--- config.mk ---
export PLATFORM = ihp-sg13g2
export DESIGN_NAME = mul_seq
export DESIGN_NICKNAME = d
export VERILOG_FILES = /design/src/rtl/mul_seq.sv
export SDC_FILE = /design/constraint.sdc
export NUM_CORES = 1
export LEC_CHECK = 0
export BUFFER_PORTS_ARGS = -buffer_cell sg13g2_buf_1
export CAP_MARGIN = 10
export CORE_UTILIZATION = 46
export CTS_BUF_LIST = sg13g2_buf_8
export CTS_CLUSTER_SIZE = 7
export DETAILED_ROUTE_END_ITERATION = 10
export MAX_ROUTING_LAYER = Metal4
export PLACE_DENSITY = 0.75
export SLEW_MARGIN = 30
export SYNTH_ARGS = -nofsm -noshare
export SYNTH_HDL_FRONTEND = slang
export SYNTH_SLANG_ARGS = --single-unit
--- constraint.sdc ---
create_clock -name clk -period 1.36 [get_ports clk]
set_input_delay 0.136 -clock clk [delete_from_list [all_inputs] [get_ports clk]]
set_output_delay 0.136 -clock clk [all_outputs]
set_load 0.02 [all_outputs]
--- src/rtl/mul_seq.sv ---
// Shift-add 32x32->64 multiply sequencer driving the shared core ALU.
// Define MUL_SIGNED_EN to add signed_op and the FIX1/FIX2 sign correction.
module mul_seq #(
  parameter int WIDTH = 32,
  parameter int CNT_W = 5
) (
  input  logic             clk,
  input  logic             rst_n,
  input  logic             start,
  input  logic             kill,
`ifdef MUL_SIGNED_EN
  input  logic             signed_op,
`endif
  input  logic [WIDTH-1:0] op_a,
  input  logic [WIDTH-1:0] op_b,
  output logic             busy,
  output logic             done,
  output logic [WIDTH-1:0] prod_hi,
  output logic [WIDTH-1:0] prod_lo,
  output logic [3:0]       alu_op,
  output logic [WIDTH-1:0] alu_a,
  output logic [WIDTH-1:0] alu_b,
  input  logic [WIDTH-1:0] alu_y
);

`ifdef MUL_SIGNED_EN
  typedef enum logic [2:0] {
    IDLE = 3'd0,
    RUN  = 3'd1,
    DONE = 3'd2,
    FIX1 = 3'd3,
    FIX2 = 3'd4
  } state_t;
`else
  typedef enum logic [1:0] {
    IDLE = 2'd0,
    RUN  = 2'd1,
    DONE = 2'd2
  } state_t;
`endif

  state_t state, state_n;

  logic [WIDTH-1:0] mcand;
  logic [WIDTH-1:0] acc;
  logic [WIDTH-1:0] mreg;
  logic [CNT_W-1:0] cnt;
  logic             carry;
  logic             last;

`ifdef MUL_SIGNED_EN
  logic [WIDTH-1:0] mreg_orig;
  logic             sgn;
`endif

  assign busy    = (state != IDLE);
  assign done    = (state == DONE);
  assign prod_hi = acc;
  assign prod_lo = mreg;
  assign last    = (cnt == CNT_W'(WIDTH - 1));

  always_ff @(posedge clk or negedge rst_n) begin
    if (!rst_n) state <= IDLE;
    else        state <= state_n;
  end

  always_comb begin
    state_n = state;
    alu_op  = 4'd0;
    alu_a   = '0;
    alu_b   = '0;
    unique case (state)
      IDLE: begin
        if (start) state_n = RUN;
      end
      RUN: begin
        alu_a = acc;
        alu_b = mreg[0] ? mcand : '0;
        if (last) begin
`ifdef MUL_SIGNED_EN
          state_n = sgn ? FIX1 : DONE;
`else
          state_n = DONE;
`endif
        end
      end
      DONE: begin
        state_n = IDLE;
      end
`ifdef MUL_SIGNED_EN
      // Two's-complement correction of the unsigned high word
      FIX1: begin
        alu_op  = 4'd1;
        alu_a   = acc;
        alu_b   = mcand[WIDTH-1] ? mreg_orig : '0;
        state_n = FIX2;
      end
      FIX2: begin
        alu_op  = 4'd1;
        alu_a   = acc;
        alu_b   = mreg_orig[WIDTH-1] ? mcand : '0;
        state_n = DONE;
      end
`endif
      default: state_n = IDLE;
    endcase
    if (kill) state_n = IDLE;
  end

  // ALU has no carry-out; an add wrapped iff the sum is below an operand
  assign carry = (alu_y < alu_a);

  always_ff @(posedge clk or negedge rst_n) begin
    if (!rst_n) begin
      mcand <= '0;
      acc   <= '0;
      mreg  <= '0;
      cnt   <= '0;
`ifdef MUL_SIGNED_EN
      mreg_orig <= '0;
      sgn       <= 1'b0;
`endif
    end else if (!kill) begin
      unique case (state)
        IDLE: begin
          if (start) begin
            mcand <= op_a;
            mreg  <= op_b;
            acc   <= '0;
            cnt   <= '0;
`ifdef MUL_SIGNED_EN
            mreg_orig <= op_b;
            sgn       <= signed_op;
`endif
          end
        end
        RUN: begin
          {acc, mreg} <= {carry, alu_y, mreg[WIDTH-1:1]};
          cnt         <= cnt + CNT_W'(1);
        end
`ifdef MUL_SIGNED_EN
        FIX1, FIX2: begin
          acc <= alu_y;
        end
`endif
        default: ;
      endcase
    end
  end

endmodule
--- ihp-sg13g2_excerpts/config.mk ---
# Some lines of ihp-sg13g2/config.mk
# A value set with ?= is a default, which the design's own settings replace.
export DONT_USE_CELLS += \
sg13g2_lgcp_1 \
sg13g2_sighold \
sg13g2_slgcp_1 \
sg13g2_dfrbp_2
export IO_PLACER_V ?= Metal2
export IO_PLACER_H ?= Metal3
export CORE_MARGIN ?= 17.5
export PLACE_DENSITY ?= 0.65
export MIN_ROUTING_LAYER    ?= Metal2
export MAX_ROUTING_LAYER    ?= Metal5
--- ihp-sg13g2_excerpts/tech.lef ---
# Some lines of ihp-sg13g2/lef/sg13g2_tech.lef
LAYER Metal2
  TYPE ROUTING ;
  DIRECTION VERTICAL ;
  PITCH 0.48 ;
  WIDTH 0.20 ;
END Metal2
LAYER Metal3
  TYPE ROUTING ;
  DIRECTION HORIZONTAL ;
  PITCH 0.42 ;
  WIDTH 0.20 ;
END Metal3
LAYER Metal4
  TYPE ROUTING ;
  DIRECTION VERTICAL ;
  PITCH 0.48 ;
  WIDTH 0.20 ;
END Metal4
LAYER Metal5
  TYPE ROUTING ;
  DIRECTION HORIZONTAL ;
  PITCH 0.42 ;
  WIDTH 0.20 ;
END Metal5
# Some lines of ihp-sg13g2/lef/sg13g2_stdcell.lef
SITE CoreSite
  CLASS CORE ;
  SIZE 0.48 BY 3.78 ;
END CoreSite
--- ihp-sg13g2_excerpts/setRC.tcl ---
# Some lines of ihp-sg13g2/setRC.tcl
# kohm/um and pF/um, for estimates until the routed wires are extracted.
set_layer_rc -layer Metal2 -resistance 2.53519E-03 -capacitance 1.69121E-04
set_layer_rc -layer Metal3 -resistance 1.54329E-03 -capacitance 1.82832E-04
set_layer_rc -layer Metal4 -resistance 6.31424E-04 -capacitance 1.66454E-04
set_layer_rc -layer Metal5 -resistance 6.84051E-04 -capacitance 8.57431E-05
set_wire_rc -signal -resistance 2.07259E-03 -capacitance 1.73072E-04
set_wire_rc -clock -resistance 2.48603E-03 -capacitance 1.44812E-04
--- ihp-sg13g2_excerpts/cells.lib ---
/* Parts of the Liberty data used for synthesis and timing (excerpt, values as in the source).
   Cells: for some kinds of gate, the type with the most instances after synthesis (run 1). Some
   cells of the worst setup path after synthesis (run 1) are included. Delay tables are given for
   some arcs of that path. Everything else is left out. */
/* ihp-sg13g2/lib/sg13g2_stdcell_typ_1p20V_25C.lib */
library (sg13g2_stdcell_typ_1p20V_25C) {
  delay_model : table_lookup;
  capacitive_load_unit (1,pf);
  leakage_power_unit : "1pW";
  time_unit : "1ns";
  voltage_unit : "1V";
  input_threshold_pct_fall : 50;
  input_threshold_pct_rise : 50;
  nom_temperature : 25;
  nom_voltage : 1.2;
  output_threshold_pct_fall : 50;
  output_threshold_pct_rise : 50;
  slew_lower_threshold_pct_fall : 20;
  slew_lower_threshold_pct_rise : 20;
  slew_upper_threshold_pct_fall : 80;
  slew_upper_threshold_pct_rise : 80;
  operating_conditions (sg13g2_stdcell_typ_1p20V_25C) {
    process : 1;
    temperature : 25;
    voltage : 1.2;
  }
  lu_table_template (TIMING_DELAY_7x7ds1) {
    variable_1 : input_net_transition;
    variable_2 : total_output_net_capacitance;
  }
  cell (sg13g2_a21oi_1) {
    area : 9.072;
    pin (Y) {
      direction : "output";
      function : "!((A1*A2)+B1)";
      max_capacitance : 0.3;
      timing () {
        related_pin : "A2";
        timing_sense : negative_unate;
        timing_type : combinational;
        cell_fall (TIMING_DELAY_7x7ds1) {
          index_1 ("0.0186, 0.0966, 0.174, 0.3294, 0.6408, 1.263, 2.5074");
          index_2 ("0.001, 0.0234, 0.039, 0.0648, 0.108, 0.18, 0.3");
          values ( \
            "0.0437264, 0.138243, 0.202253, 0.307777, 0.484323, 0.777835, 1.26719", \
            "0.0725252, 0.175583, 0.240124, 0.345771, 0.522307, 0.816419, 1.30523", \
            "0.0914559, 0.207923, 0.275062, 0.381905, 0.558629, 0.85247, 1.34211", \
            "0.117786, 0.261257, 0.336195, 0.449849, 0.629933, 0.924408, 1.41415", \
            "0.153592, 0.344823, 0.436272, 0.566693, 0.762833, 1.06775, 1.55973", \
            "0.200996, 0.46861, 0.587389, 0.752247, 0.983912, 1.32493, 1.84301", \
            "0.265774, 0.637842, 0.805929, 1.027, 1.32473, 1.73945, 2.33171" \
          );
        }
      }
    }
    pin (A1) {
      direction : "input";
      capacitance : 0.00301392;
      rise_capacitance : 0.00298592;
      fall_capacitance : 0.00304192;
    }
    pin (A2) {
      direction : "input";
      capacitance : 0.00304949;
      rise_capacitance : 0.00309582;
      fall_capacitance : 0.00300316;
    }
    pin (B1) {
      direction : "input";
      capacitance : 0.00287829;
      rise_capacitance : 0.0029488;
      fall_capacitance : 0.00280779;
    }
  }
  cell (sg13g2_a22oi_1) {
    area : 10.8486;
    cell_leakage_power : 138.865;
    pin (Y) {
      direction : "output";
      function : "!((A1*A2)+(B1*B2))";
      max_capacitance : 0.3;
    }
    pin (A1) {
      direction : "input";
      capacitance : 0.00310361;
      rise_capacitance : 0.00308057;
      fall_capacitance : 0.00312665;
    }
    pin (A2) {
      direction : "input";
      capacitance : 0.00309569;
      rise_capacitance : 0.00314706;
      fall_capacitance : 0.00304433;
    }
    pin (B1) {
      direction : "input";
      capacitance : 0.00303787;
      rise_capacitance : 0.00317505;
      fall_capacitance : 0.0029007;
    }
    pin (B2) {
      direction : "input";
      capacitance : 0.00301539;
      rise_capacitance : 0.00307879;
      fall_capacitance : 0.002952;
    }
  }
  cell (sg13g2_and2_1) {
    area : 9.072;
    cell_leakage_power : 137.61;
    pin (X) {
      direction : "output";
      function : "(A*B)";
      max_capacitance : 0.3;
    }
    pin (A) {
      direction : "input";
      capacitance : 0.00254256;
      rise_capacitance : 0.00254437;
      fall_capacitance : 0.00254074;
    }
    pin (B) {
      direction : "input";
      capacitance : 0.00253612;
      rise_capacitance : 0.0025895;
      fall_capacitance : 0.00248274;
    }
  }
  cell (sg13g2_buf_16) {
    area : 45.36;
    pin (X) {
      direction : "output";
      function : "A";
      max_capacitance : 4.8;
      timing () {
        related_pin : "A";
        timing_sense : positive_unate;
        timing_type : combinational;
        cell_fall (TIMING_DELAY_7x7ds1) {
          index_1 ("0.0186, 0.0966, 0.174, 0.3294, 0.6408, 1.263, 2.5074");
          index_2 ("0.001, 0.3744, 0.624, 1.0368, 1.728, 2.88, 4.8");
          values ( \
            "0.0631229, 0.12956, 0.165312, 0.223308, 0.320019, 0.480939, 0.749005", \
            "0.100157, 0.167888, 0.203552, 0.261638, 0.358405, 0.519348, 0.78702", \
            "0.124746, 0.194519, 0.230303, 0.288416, 0.385101, 0.546034, 0.813954", \
            "0.160312, 0.234926, 0.270804, 0.328902, 0.425571, 0.586231, 0.854067", \
            "0.208986, 0.292811, 0.329244, 0.386726, 0.482565, 0.643289, 0.910704", \
            "0.26891, 0.367907, 0.406347, 0.464199, 0.560185, 0.719694, 0.985989", \
            "0.346639, 0.465055, 0.50836, 0.569306, 0.66554, 0.826143, 1.0922" \
          );
        }
      }
    }
    pin (A) {
      direction : "input";
      capacitance : 0.0170499;
      rise_capacitance : 0.0173358;
      fall_capacitance : 0.016764;
    }
  }
  cell (sg13g2_dfrbpq_1) {
    area : 48.9888;
    cell_leakage_power : 510.516;
    pin (Q) {
      direction : "output";
      function : "IQ";
      max_capacitance : 0.3;
    }
    pin (CLK) {
      direction : "input";
      capacitance : 0.00276968;
      rise_capacitance : 0.00296935;
      fall_capacitance : 0.00253673;
    }
    pin (D) {
      direction : "input";
      capacitance : 0.00141962;
      rise_capacitance : 0.00140953;
      fall_capacitance : 0.00142972;
    }
    pin (RESET_B) {
      direction : "input";
      capacitance : 0.00508666;
      rise_capacitance : 0.00509659;
      fall_capacitance : 0.00507838;
    }
    ff (IQ,IQN) {
      clear : "RESET_B'";
      clocked_on : "CLK";
      next_state : "D";
    }
  }
  cell (sg13g2_inv_1) {
    area : 5.4432;
    cell_leakage_power : 63.0032;
    pin (Y) {
      direction : "output";
      function : "!(A)";
      max_capacitance : 0.3;
    }
    pin (A) {
      direction : "input";
      capacitance : 0.00286745;
      rise_capacitance : 0.0029192;
      fall_capacitance : 0.00281571;
    }
  }
  cell (sg13g2_mux2_1) {
    area : 18.144;
    cell_leakage_power : 246.339;
    pin (X) {
      direction : "output";
      function : "(!S*A0)+(S*A1)";
      max_capacitance : 0.3;
    }
    pin (A0) {
      direction : "input";
      capacitance : 0.00278055;
      rise_capacitance : 0.00282301;
      fall_capacitance : 0.00273808;
    }
    pin (A1) {
      direction : "input";
      capacitance : 0.00288461;
      rise_capacitance : 0.0029269;
      fall_capacitance : 0.00284232;
    }
    pin (S) {
      direction : "input";
      capacitance : 0.00505031;
      rise_capacitance : 0.00509659;
      fall_capacitance : 0.00500403;
    }
  }
  cell (sg13g2_nand2b_2) {
    area : 14.5152;
    pin (Y) {
      direction : "output";
      function : "!(!A_N*B)";
      max_capacitance : 0.6;
      timing () {
        related_pin : "A_N";
        timing_sense : positive_unate;
        timing_type : combinational;
        cell_fall (TIMING_DELAY_7x7ds1) {
          index_1 ("0.0186, 0.0966, 0.174, 0.3294, 0.6408, 1.263, 2.5074");
          index_2 ("0.001, 0.0468, 0.078, 0.1296, 0.216, 0.36, 0.6");
          values ( \
            "0.0842136, 0.188233, 0.254974, 0.364938, 0.548765, 0.855287, 1.36588", \
            "0.122387, 0.226631, 0.293458, 0.40356, 0.587554, 0.894106, 1.40512", \
            "0.148539, 0.254066, 0.320917, 0.431082, 0.615266, 0.92166, 1.43262", \
            "0.18721, 0.295218, 0.362141, 0.472347, 0.656424, 0.963047, 1.47398", \
            "0.240283, 0.354225, 0.421262, 0.53126, 0.715459, 1.02227, 1.53309", \
            "0.305728, 0.43165, 0.497936, 0.608675, 0.79228, 1.09934, 1.60973", \
            "0.386684, 0.53154, 0.601177, 0.71073, 0.894434, 1.20021, 1.71059" \
          );
        }
      }
    }
    pin (A_N) {
      direction : "input";
      capacitance : 0.00219968;
      rise_capacitance : 0.00223209;
      fall_capacitance : 0.00216728;
    }
    pin (B) {
      direction : "input";
      capacitance : 0.00561566;
      rise_capacitance : 0.00570838;
      fall_capacitance : 0.00552294;
    }
  }
}
; Word level (Yosys, flattened, before mapping)
; Index checks and enable logic that the tools add are counted.
[totals]
register_bits = 103
in_bits = 100
output_inout_bits = 134
elab_cells = 33
[op_classes]
n_addsub = 1
order_cmp = 1
n_eq_ne = 6
n_mux = 13
bitwise = 1
n_reduce_logical = 6
[op_table]
columns = op, count
row1 = 32-bit 2-to-1 mux, 5
row2 = 32-bit case mux with 2 select lines, 2
row3 = 32-bit < comparator, 1
row4 = 5-bit case mux with 2 select lines, 1
row5 = 2-bit 2-to-1 mux, 3
row6 = "3-bit inequality test, second input constant", 2
row7 = 3-bit AND reduction, 2
row8 = "5-bit by 1-bit adder with 5-bit output, second input constant", 1
row9 = "5-bit equality test, second input constant", 1
row10 = 5-bit 2-to-1 mux, 1
row11 = 2-bit case mux with 2 select lines, 1
row12 = 2-bit nonzero test, 2
row13 = "2-bit by 1-bit equality test with 1-bit output, second input constant", 1
row14 = "2-bit equality test, second input constant", 1
row15 = 2-bit zero test, 1
row16 = "2-bit inequality test, second input constant", 1
row17 = 2-bit AND reduction, 1
row18 = 1-bit inverter, 1

; Longest topological paths before layout
; Gate-level depths: netlist (run 1).
[logic_depth]
ltp_word = 4
mapped_depth = 10
ltp_nobuf = 7

; Least setup slack after synthesis (run 1)
; Ideal clock, no wire load.
[synth_timing]
kind = reg-to-reg
start = register state[1]
end = register acc[31], in the netlist prod_hi[31]
arrival_ns = 1.138
required_ns = 1.237
path_slack_ns = 0.098
stages_incl_launch_ff = 10
period_less_slack_ns = 1.262
cell_sequence = dfrbpq_1 -> buf_16 -> nand2b_2 -> buf_8 -> a221oi_1 -> nand4_1 -> a221oi_1 -> a221oi_1 -> o21ai_1 -> a21oi_1
[synth_via]
elab_chain_len = 4
[synth_rtl]
columns = item, line_no
row1 = start: declaration, 42  ; state_t state, state_n;
row2 = start signal: assignment, 64  ; else state <= state_n;
row3 = 2-bit by 1-bit equality test with 1-bit output, "72, 124"
row4 = 32-bit 2-to-1 mux, 72  ; unique case (state)
row5 = 32-bit < comparator, 111  ; assign carry = (alu_y < alu_a);
row6 = 32-bit case mux with 2 select lines, 124  ; unique case (state)
row7 = end signal: assignment, 138  ; {acc, mreg} <= {carry, alu_y, mreg[WIDTH-1:1]};
row8 = end: declaration, 45  ; logic [WIDTH-1:0] acc;
; Parallel ways exist; a longest one is shown, timed or not.
; A chain may end at the register's enable or synchronous reset.

; Worst setup path in the final report (run 1)
; Same ends and word-level chain as after synthesis.

; Cells and area after synthesis (run 1), for the excerpt's cell types
[synth_cells_by_type]
columns = lib_cell, count, total_area_um2
row1 = dfrbpq_1, 103, 5045.8
row2 = mux2_1, 97, 1760.0
row3 = and2_1, 58, 526.2
row4 = inv_1, 54, 293.9
row5 = a22oi_1, 40, 433.9
row6 = a21oi_1, 10, 90.7
row7 = buf_16, 1, 45.4
row8 = nand2b_2, 1, 14.5
row9 = other types (24), 225, 2139.2
row10 = all cells, 589, 10349.6

; Cell delays on the worst setup path before layout (run 1)
; Ideal clock, no wire load.
[synth_launch]
kind = reg-to-reg
launch_clock_arrival_ns = 0.0000
[synth_path_arcs]
columns = lib_cell, pins, edges, input_slew_ns, output_load_pF, arc_delay_ns, t_out_ns
row1 = dfrbpq_1, CLK to Q, rise to fall, 0.0000, 0.0168, 0.1839, 0.1839
row2 = buf_16, A to X, fall to fall, 0.0597, 0.0244, 0.0868, 0.2707
row3 = nand2b_2, A_N to Y, fall to fall, 0.0220, 0.0084, 0.1027, 0.3734
row4 = buf_8, A to X, fall to fall, 0.0440, 0.0292, 0.0851, 0.4586
row5 = a221oi_1, B1 to Y, fall to rise, 0.0273, 0.0063, 0.1461, 0.6047
row6 = nand4_1, C to Y, rise to fall, 0.1479, 0.0056, 0.1552, 0.7598
row7 = a221oi_1, C1 to Y, fall to rise, 0.1076, 0.0030, 0.1079, 0.8677
row8 = a221oi_1, A2 to Y, rise to fall, 0.1088, 0.0033, 0.1029, 0.9706
row9 = o21ai_1, A1 to Y, fall to rise, 0.0755, 0.0031, 0.1026, 1.0732
row10 = a21oi_1, A2 to Y, rise to fall, 0.0717, 0.0014, 0.0652, 1.1384
[synth_capture]
arrival_ns = 1.1384
required_ns = 1.2367
path_slack_ns = 0.0983

==> impl_metrics.csv, run 1 <==
group,metric,value,unit
outcome,outcome,"finished, violations left",
floorplanning,rows,39,
clock_network,cts_tree,"built",
route,wl_metal3,11.8,mm
worst_setup_path,crit_fanout,4,
sta,post-route-period-util,0.966,
worst_setup_path,cp_cell_sequence,"nand2b_2 > a221oi_1 > nand4_1 > a221oi_1 > a221oi_1 > o21ai_1 > a21oi_1",
logic_synthesis,yosysWarnings,1,
worst_setup_path,path_buf_inv,0,
worst_setup_path,max_stage_delay,0.19,ns
final_layout,layout_common_cells,"buf_1 (243), dfrbpq_1 (102), mux2_1 (97), inv_1 (63), and2_1 (57)",
placement,post-place-ws,-0.0254,ns
floorplanning,die_w,185,microns
route,wl_metal4,306,microns
clock_network,clk_latency,0.23,ns
final_layout,synthToLayoutAreaGrowth,23.5,%
route,via_per_inst,5.68,
route,drt-metal2-wl,12.2,mm
final_layout,drive_gt1_frac,0.0931,
sta,min_period,1.31,ns
final_layout,n_antenna_cell,0,
logic_synthesis,synth.ff_latch_count,103,
final_layout,seqCellArea,5050,sq um
power,power.density,641,nW/um^2
route,drtAntennaViolNets,0,
final_layout,multi_input_area,4580,sq um
sta,hold_slack,0.0979,ns
worst_hold_path,min_path_cells,2,
clock_network,clk_pin_slew,0.03,ns
final_layout,fillCellCount,1142,
worst_setup_path,worst-path-stages,7,
sta,slew_viol_final,0,
route,drt_iter0_markers,213,
logic_synthesis,syn-instance-count,589,
final_layout,final_common_cell,"buf_1",
logic_synthesis,synth.avg_cell_area,17.6,sq um
floorplanning,core,22000,sq um
sta,final-setup-viol-count,0,
worst_setup_path,r2r_cells,7,
worst_setup_path,cp-start-kind,"flip-flop",
logic_synthesis,syn-cell-area,10400,sq um
worst_setup_path,worst-setup-path-type,"flip-flop to flip-flop",
floorplanning,io_pins,234,
final_layout,finalNetCount,963,
floorplanning,tap_cells,0,
sta,fmax,0.761,GHz
sta,fin_ws,0.0457,ns
grt,overflow,0,
power,leakagePower,659,nW
clock_network,root_buffer,"buf_8",
clock_network,clk_path_buf_depth,2,
worst_hold_path,hold_class,"input pin to flip-flop",
sta,max_slew.worst_pin.slew,0.232,ns
sta,hold_viol_final,0,
grt,grt_pass1_vias,5359,
route,drc,0,
floorplanning,start_util,0.470,
grt,antenna_found_initial,0,
grt,grt_usage,0.130,
run,drv_cap,0,
power,ir_drop,0.00607,V
floorplanning,die_area,34200,sq um
sta,tns,0,ns
logic_synthesis,ys_seq_area_frac,0.488,
sta,skew,0.00367,ns
placement,hpwl,20.1,mm
clock_network,cts.sinks,103,
clock_network,htree_levels,4,
sta,rsz0062_at_grt,"yes",
final_layout,final_core_util,0.581,
floorplanning,fp.dieH,185,microns
clock_network,numCtsBuffers,17,
clock_network,postCtsHoldBufs,0,
outcome,violations,"fanout limit",
placement,place_congestion,0.708,
worst_setup_path,crit_top_cell,"a221oi_1",
route,firstDrtPassIters,4,
grt,grt_pass1_wl,37.2,mm
sta,slew_headroom,0.907,
grt,grt_max_degree,17,
worst_setup_path,end_kind,"flip-flop",
placement,port_buffers,229,
logic_synthesis,yosys.cell_types.count,32,
worst_setup_path,crit_slowest_cell,"dfrbpq_1",
worst_setup_path,cp_data_required_time,1.47,ns
route,wire_per_inst,28.0,microns
route,routed_wl,24.4,mm
sta,drv_fanout,1,
route,via_count,4943,
worst_setup_path,crit_family,"compound AO/OA/AOI/OAI gates",
worst_setup_path,crit_arrival,1.42,ns
logic make-up (layout without fill, tap and decap cells):
logic type | Yosys count | in the layout | synth area share
simple gates | 181 | 181 | 0.162
buf+inv | 104 | 382 | 0.0707
flops | 103 | 103 | 0.488
compound gates | 98 | 98 | 0.102
mux | 97 | 97 | 0.170
xor+xnor | 5 | 5 | 0.00701
other cells | 1 | 4 | 0.000701
power by group:
| group | total, mW | switching [mW] | internal, mW |
|---|---|---|---|
| Clock | 1.67 | 0.738 | 0.931 |
| Sequential | 4.98 | 0.259 | 4.72 |
| Combinational | 1.55 | 0.825 | 0.720 |
final timing paths:
path,start,to,slack [ns]
worst max-delay path,state[1]$_DFFE_PN0P_,prod_hi[31]$_DFFE_PN0P_,0.05
worst min register to register,cnt[2]$_DFFE_PN0P_,cnt[2]$_DFFE_PN0P_,0.30
max in group asynchronous,rst_n,prod_lo[17]$_DFFE_PN0P_,0.61
worst min-delay path,op_a[11],mcand[11]$_DFFE_PN0P_,0.1
min in group asynchronous,rst_n,mcand[7]$_DFFE_PN0P_,0.36
worst max register to register,state[1]$_DFFE_PN0P_,prod_hi[31]$_DFFE_PN0P_,0.05
stage by stage:
step,total power [mW],cell area (sq um),cells
2_1_floorplan,5.92,10400,592
3_3_place_gp,6.50,12200,841
3_5_place_dp,6.54,12200,843
4_1_cts,8.23,12700,870
5_1_grt,8.52,12800,870
6_report,8.19,12800,870
synthesized netlist by cell type, drive strengths merged:
master | number | area [sq um]
nor4 | 5 | 54.4
a21oi | 10 | 90.7
tielo | 1 | 7.26
nand4 | 5 | 54.4
a221oi | 16 | 232
or2 | 9 | 81.6
dfrbpq | 103 | 5050
or3 | 2 | 25.4
and2 | 58 | 526
nand2 | 9 | 65.3
a21o | 3 | 38.1
a22oi | 40 | 434
nor2 | 20 | 145
nand2b | 24 | 223
and4 | 2 | 29.0
mux2 | 97 | 1760
nand3b | 6 | 76.2
buf | 50 | 437
o21ai | 29 | 263
and3 | 3 | 38.1
xnor2 | 4 | 58.1
inv | 54 | 294
nor3 | 3 | 27.2
nand3 | 6 | 54.4
or4 | 2 | 29.0
xor2 | 1 | 14.5
nor2b | 27 | 245
cell type report:
| type | instances | share of cell area |
|---|---|---|
| Clock buffer | 17 | 0.0314 |
| Clock inverter | 9 | 0.00383 |
| Inverter | 54 | 0.0230 |
| Multi-Input combinational cell | 381 | 0.358 |
| Sequential cell | 103 | 0.395 |
| Tie cell | 4 | 0.00227 |
| Timing Repair Buffer | 302 | 0.187 |
registers in the layout (all words and copies together), names as in the netlist:
signal and count:
mcand 32, prod_lo 32, prod_hi 32, state 2, cnt 5
metal layers:
metal,vias up,part of all wire,track usage
Metal5,-,0,-
Metal4,0,0.013,0
Metal3,49,0.49,0.161
Metal2,2241,0.50,0.221
Metal1,2653,-,-
timing repair:
item                       4_1_cts  5_1_grt
setup buffers                    1        0
resized for setup               19       26
pin swaps                        0        3
setup endpoints to repair       46       90
cloned                           0        0
Note: power is estimated with default switching activity, not from simulation.
==> run 2: changes to the inputs <==
Settings changed: CTS_BUF_LIST sg13g2_buf_8 to unset.
==> run 2 against run 1 <==
- the run still ends with fanout limit unresolved
- via count increased by 3.2%
- clock power increased by 61%
- power increased by 14%
- worst setup slack got worse by 0.046 ns
- sequential share of layout area decreased by 2.1 points
- global-route usage increased by 0.18 points
- largest power group unchanged
==> impl_metrics.csv, run 2 (synthesized netlist as in run 1, its figures left out) <==
group,metric,value,unit
final_layout,stdcell_count,875,
placement,post-place-ws,-0.0254,ns
sta,fmax,0.735,GHz
placement,dp.cells,843,
worst_hold_path,hold_class,"input pin to flip-flop",
final_layout,final_common_cell,"buf_1",
worst_setup_path,r2r_cells,8,
worst_setup_path,cp_data_required_time,1.53,ns
worst_setup_path,reg2reg_from,"state[1]$_DFFE_PN0P_",
placement,hpwl,20.1,mm
sta,drv_fanout,1,
final_layout,synthToLayoutAreaGrowth,30.4,%
route,wire_per_inst,29.4,microns
clock_network,postCtsHoldBufs,0,
grt,grt_usage,0.132,
worst_setup_path,cp-start-kind,"flip-flop",
clock_network,clk_pin_slew,0.03,ns
placement,place_congestion,0.708,
grt,overflow,0,
sta,post-route-period-util,1.00,
final_layout,finalNetCount,968,
power,ir_drop,0.00518,V
sta,fin_ws,0.0000804,ns
sta,rsz0062_at_grt,"yes",
sta,slew_headroom,0.906,
grt,antenna_found_initial,0,
clock_network,cts.sinks,103,
sta,min_period,1.36,ns
worst_setup_path,rrSetupSlack,0.00008,ns
final_layout,layout_common_cells,"buf_1 (234), dfrbpq_1 (101), mux2_1 (97), inv_1 (63), and2_1 (56)",
sta,hold_slack,0.0280,ns
route,firstDrtPassIters,4,
clock_network,htree_levels,4,
sta,tns,0,ns
floorplanning,tap_cells,0,
sta,hold_viol_final,0,
power,power.density,691,nW/um^2
route,via_per_inst,5.83,
outcome,outcome,"finished, violations left",
floorplanning,die_w,185,microns
floorplanning,rows,39,
worst_setup_path,crit_arrival,1.53,ns
sta,final-setup-viol-count,0,
floorplanning,die_area,34200,sq um
worst_setup_path,worst-setup-path-type,"flip-flop to flip-flop",
worst_hold_path,hp-start,"op_a[4]",
route,via_count,5100,
grt,grt_pass1_vias,5390,
clock_network,root_buffer,"buf_8",
grt,grt_pass1_wl,37.5,mm
worst_hold_path,min_to,"mcand[4]$_DFFE_PN0P_",
final_layout,drive_gt1_frac,0.113,
floorplanning,core,22000,sq um
clock_network,clk_path_buf_depth,2,
outcome,violations,"fanout limit",
route,drc,0,
final_layout,design_area,13500,sq um
route,routed_wl,25.7,mm
worst_hold_path,min_path_cells,2,
sta,max_slew.worst_pin.slew,0.236,ns
sta,skew,0.00292,ns
worst_setup_path,end_kind,"flip-flop",
sta,slew_viol_final,0,
floorplanning,io_pins,234,
power,leakagePower,638,nW
run,drv_cap,0,
clock_network,clk_latency,0.30,ns
route,drt_iter0_markers,255,
worst_setup_path,crit_fanout,4,
final_layout,n_antenna_cell,0,
route,drtAntennaViolNets,0,
grt,grt_max_degree,17,
clock_network,numCtsBuffers,17,
worst_setup_path,r2r-end,"prod_hi[31]$_DFFE_PN0P_",
floorplanning,fp.dieH,185,microns
clock_network,cts_tree,"built",
floorplanning,start_util,0.470,
placement,placement.cell_area,12200,sq um
placement,port_buffers,229,
## run 2: repair_timing
item | CTS | global route
pin swaps | 4 | 7
setup buffers | 4 | 2
endpoints found under the setup margin | 54 | 80
gates resized for setup | 43 | 40
## run 2: worst max-delay path by stage
stage / startpoint / endpoint / slack (ns) / cells past startpoint
2_1_floorplan: state[1]$_DFFE_PN0P_ / prod_hi[31]$_DFFE_PN0P_ / 0.1 / 9
3_3_place_gp: state[0]$_DFFE_PN0P_ / prod_lo[21]$_DFFE_PN0P_ / 0.05 / 6
3_5_place_dp: state[0]$_DFFE_PN0P_ / prod_lo[15]$_DFFE_PN0P_ / -0.03 / 6
4_1_cts: state[1]$_DFFE_PN0P_ / prod_hi[31]$_DFFE_PN0P_ / -0.005 / 8
5_1_grt: state[1]$_DFFE_PN0P_ / prod_hi[31]$_DFFE_PN0P_ / -0.13 / 8
6_report: state[1]$_DFFE_PN0P_ / prod_hi[31]$_DFFE_PN0P_ / 0.00008 / 8
## run 2: worst max-delay path: stages, from the launching register on
cell and delay, ns:
dfrbpq_2 0.19, nand2b_2 0.15, buf_1 0.09, a221oi_1 0.17, nand4_1 0.18, a221oi_1 0.12, a221oi_1 0.12, o21ai_1 0.13
a21oi_1 0.08
## run 2: layout make-up
class	count	area [sq um]
tie	4	29.0
clock inverter	9	49.0
multi-input combinational	381	4580
fill	1086	8510
inverter	54	294
timing repair buffer	307	2740
clock buffer	17	749
sequential	103	5050
## run 2: power breakdown
| group | internal (mW) | switching (mW) | total (mW) |
|---|---|---|---|
| Sequential | 4.72 | 0.264 | 4.99 |
| Clock | 1.78 | 0.905 | 2.69 |
| Combinational | 0.800 | 0.852 | 1.65 |
| Total | 7.30 | 2.02 | 9.32 |
## run 2: layer usage
metal	wire length, microns	vias up	GRT usage
Metal2	13300	2346	0.226
Metal1	-	2674	-
Metal3	12100	80	0.162
Metal5	0	-	-
Metal4	332	0	0
## run 2: metrics by stage
stage / power [mW] / utilization
after global routing: 9.66 / 0.613
after detailed placement: 6.54 / 0.556
after floorplan: 5.92 / -
after CTS: 9.28 / 0.601
after global placement: 6.50 / 0.555
final: 9.32 / 0.613
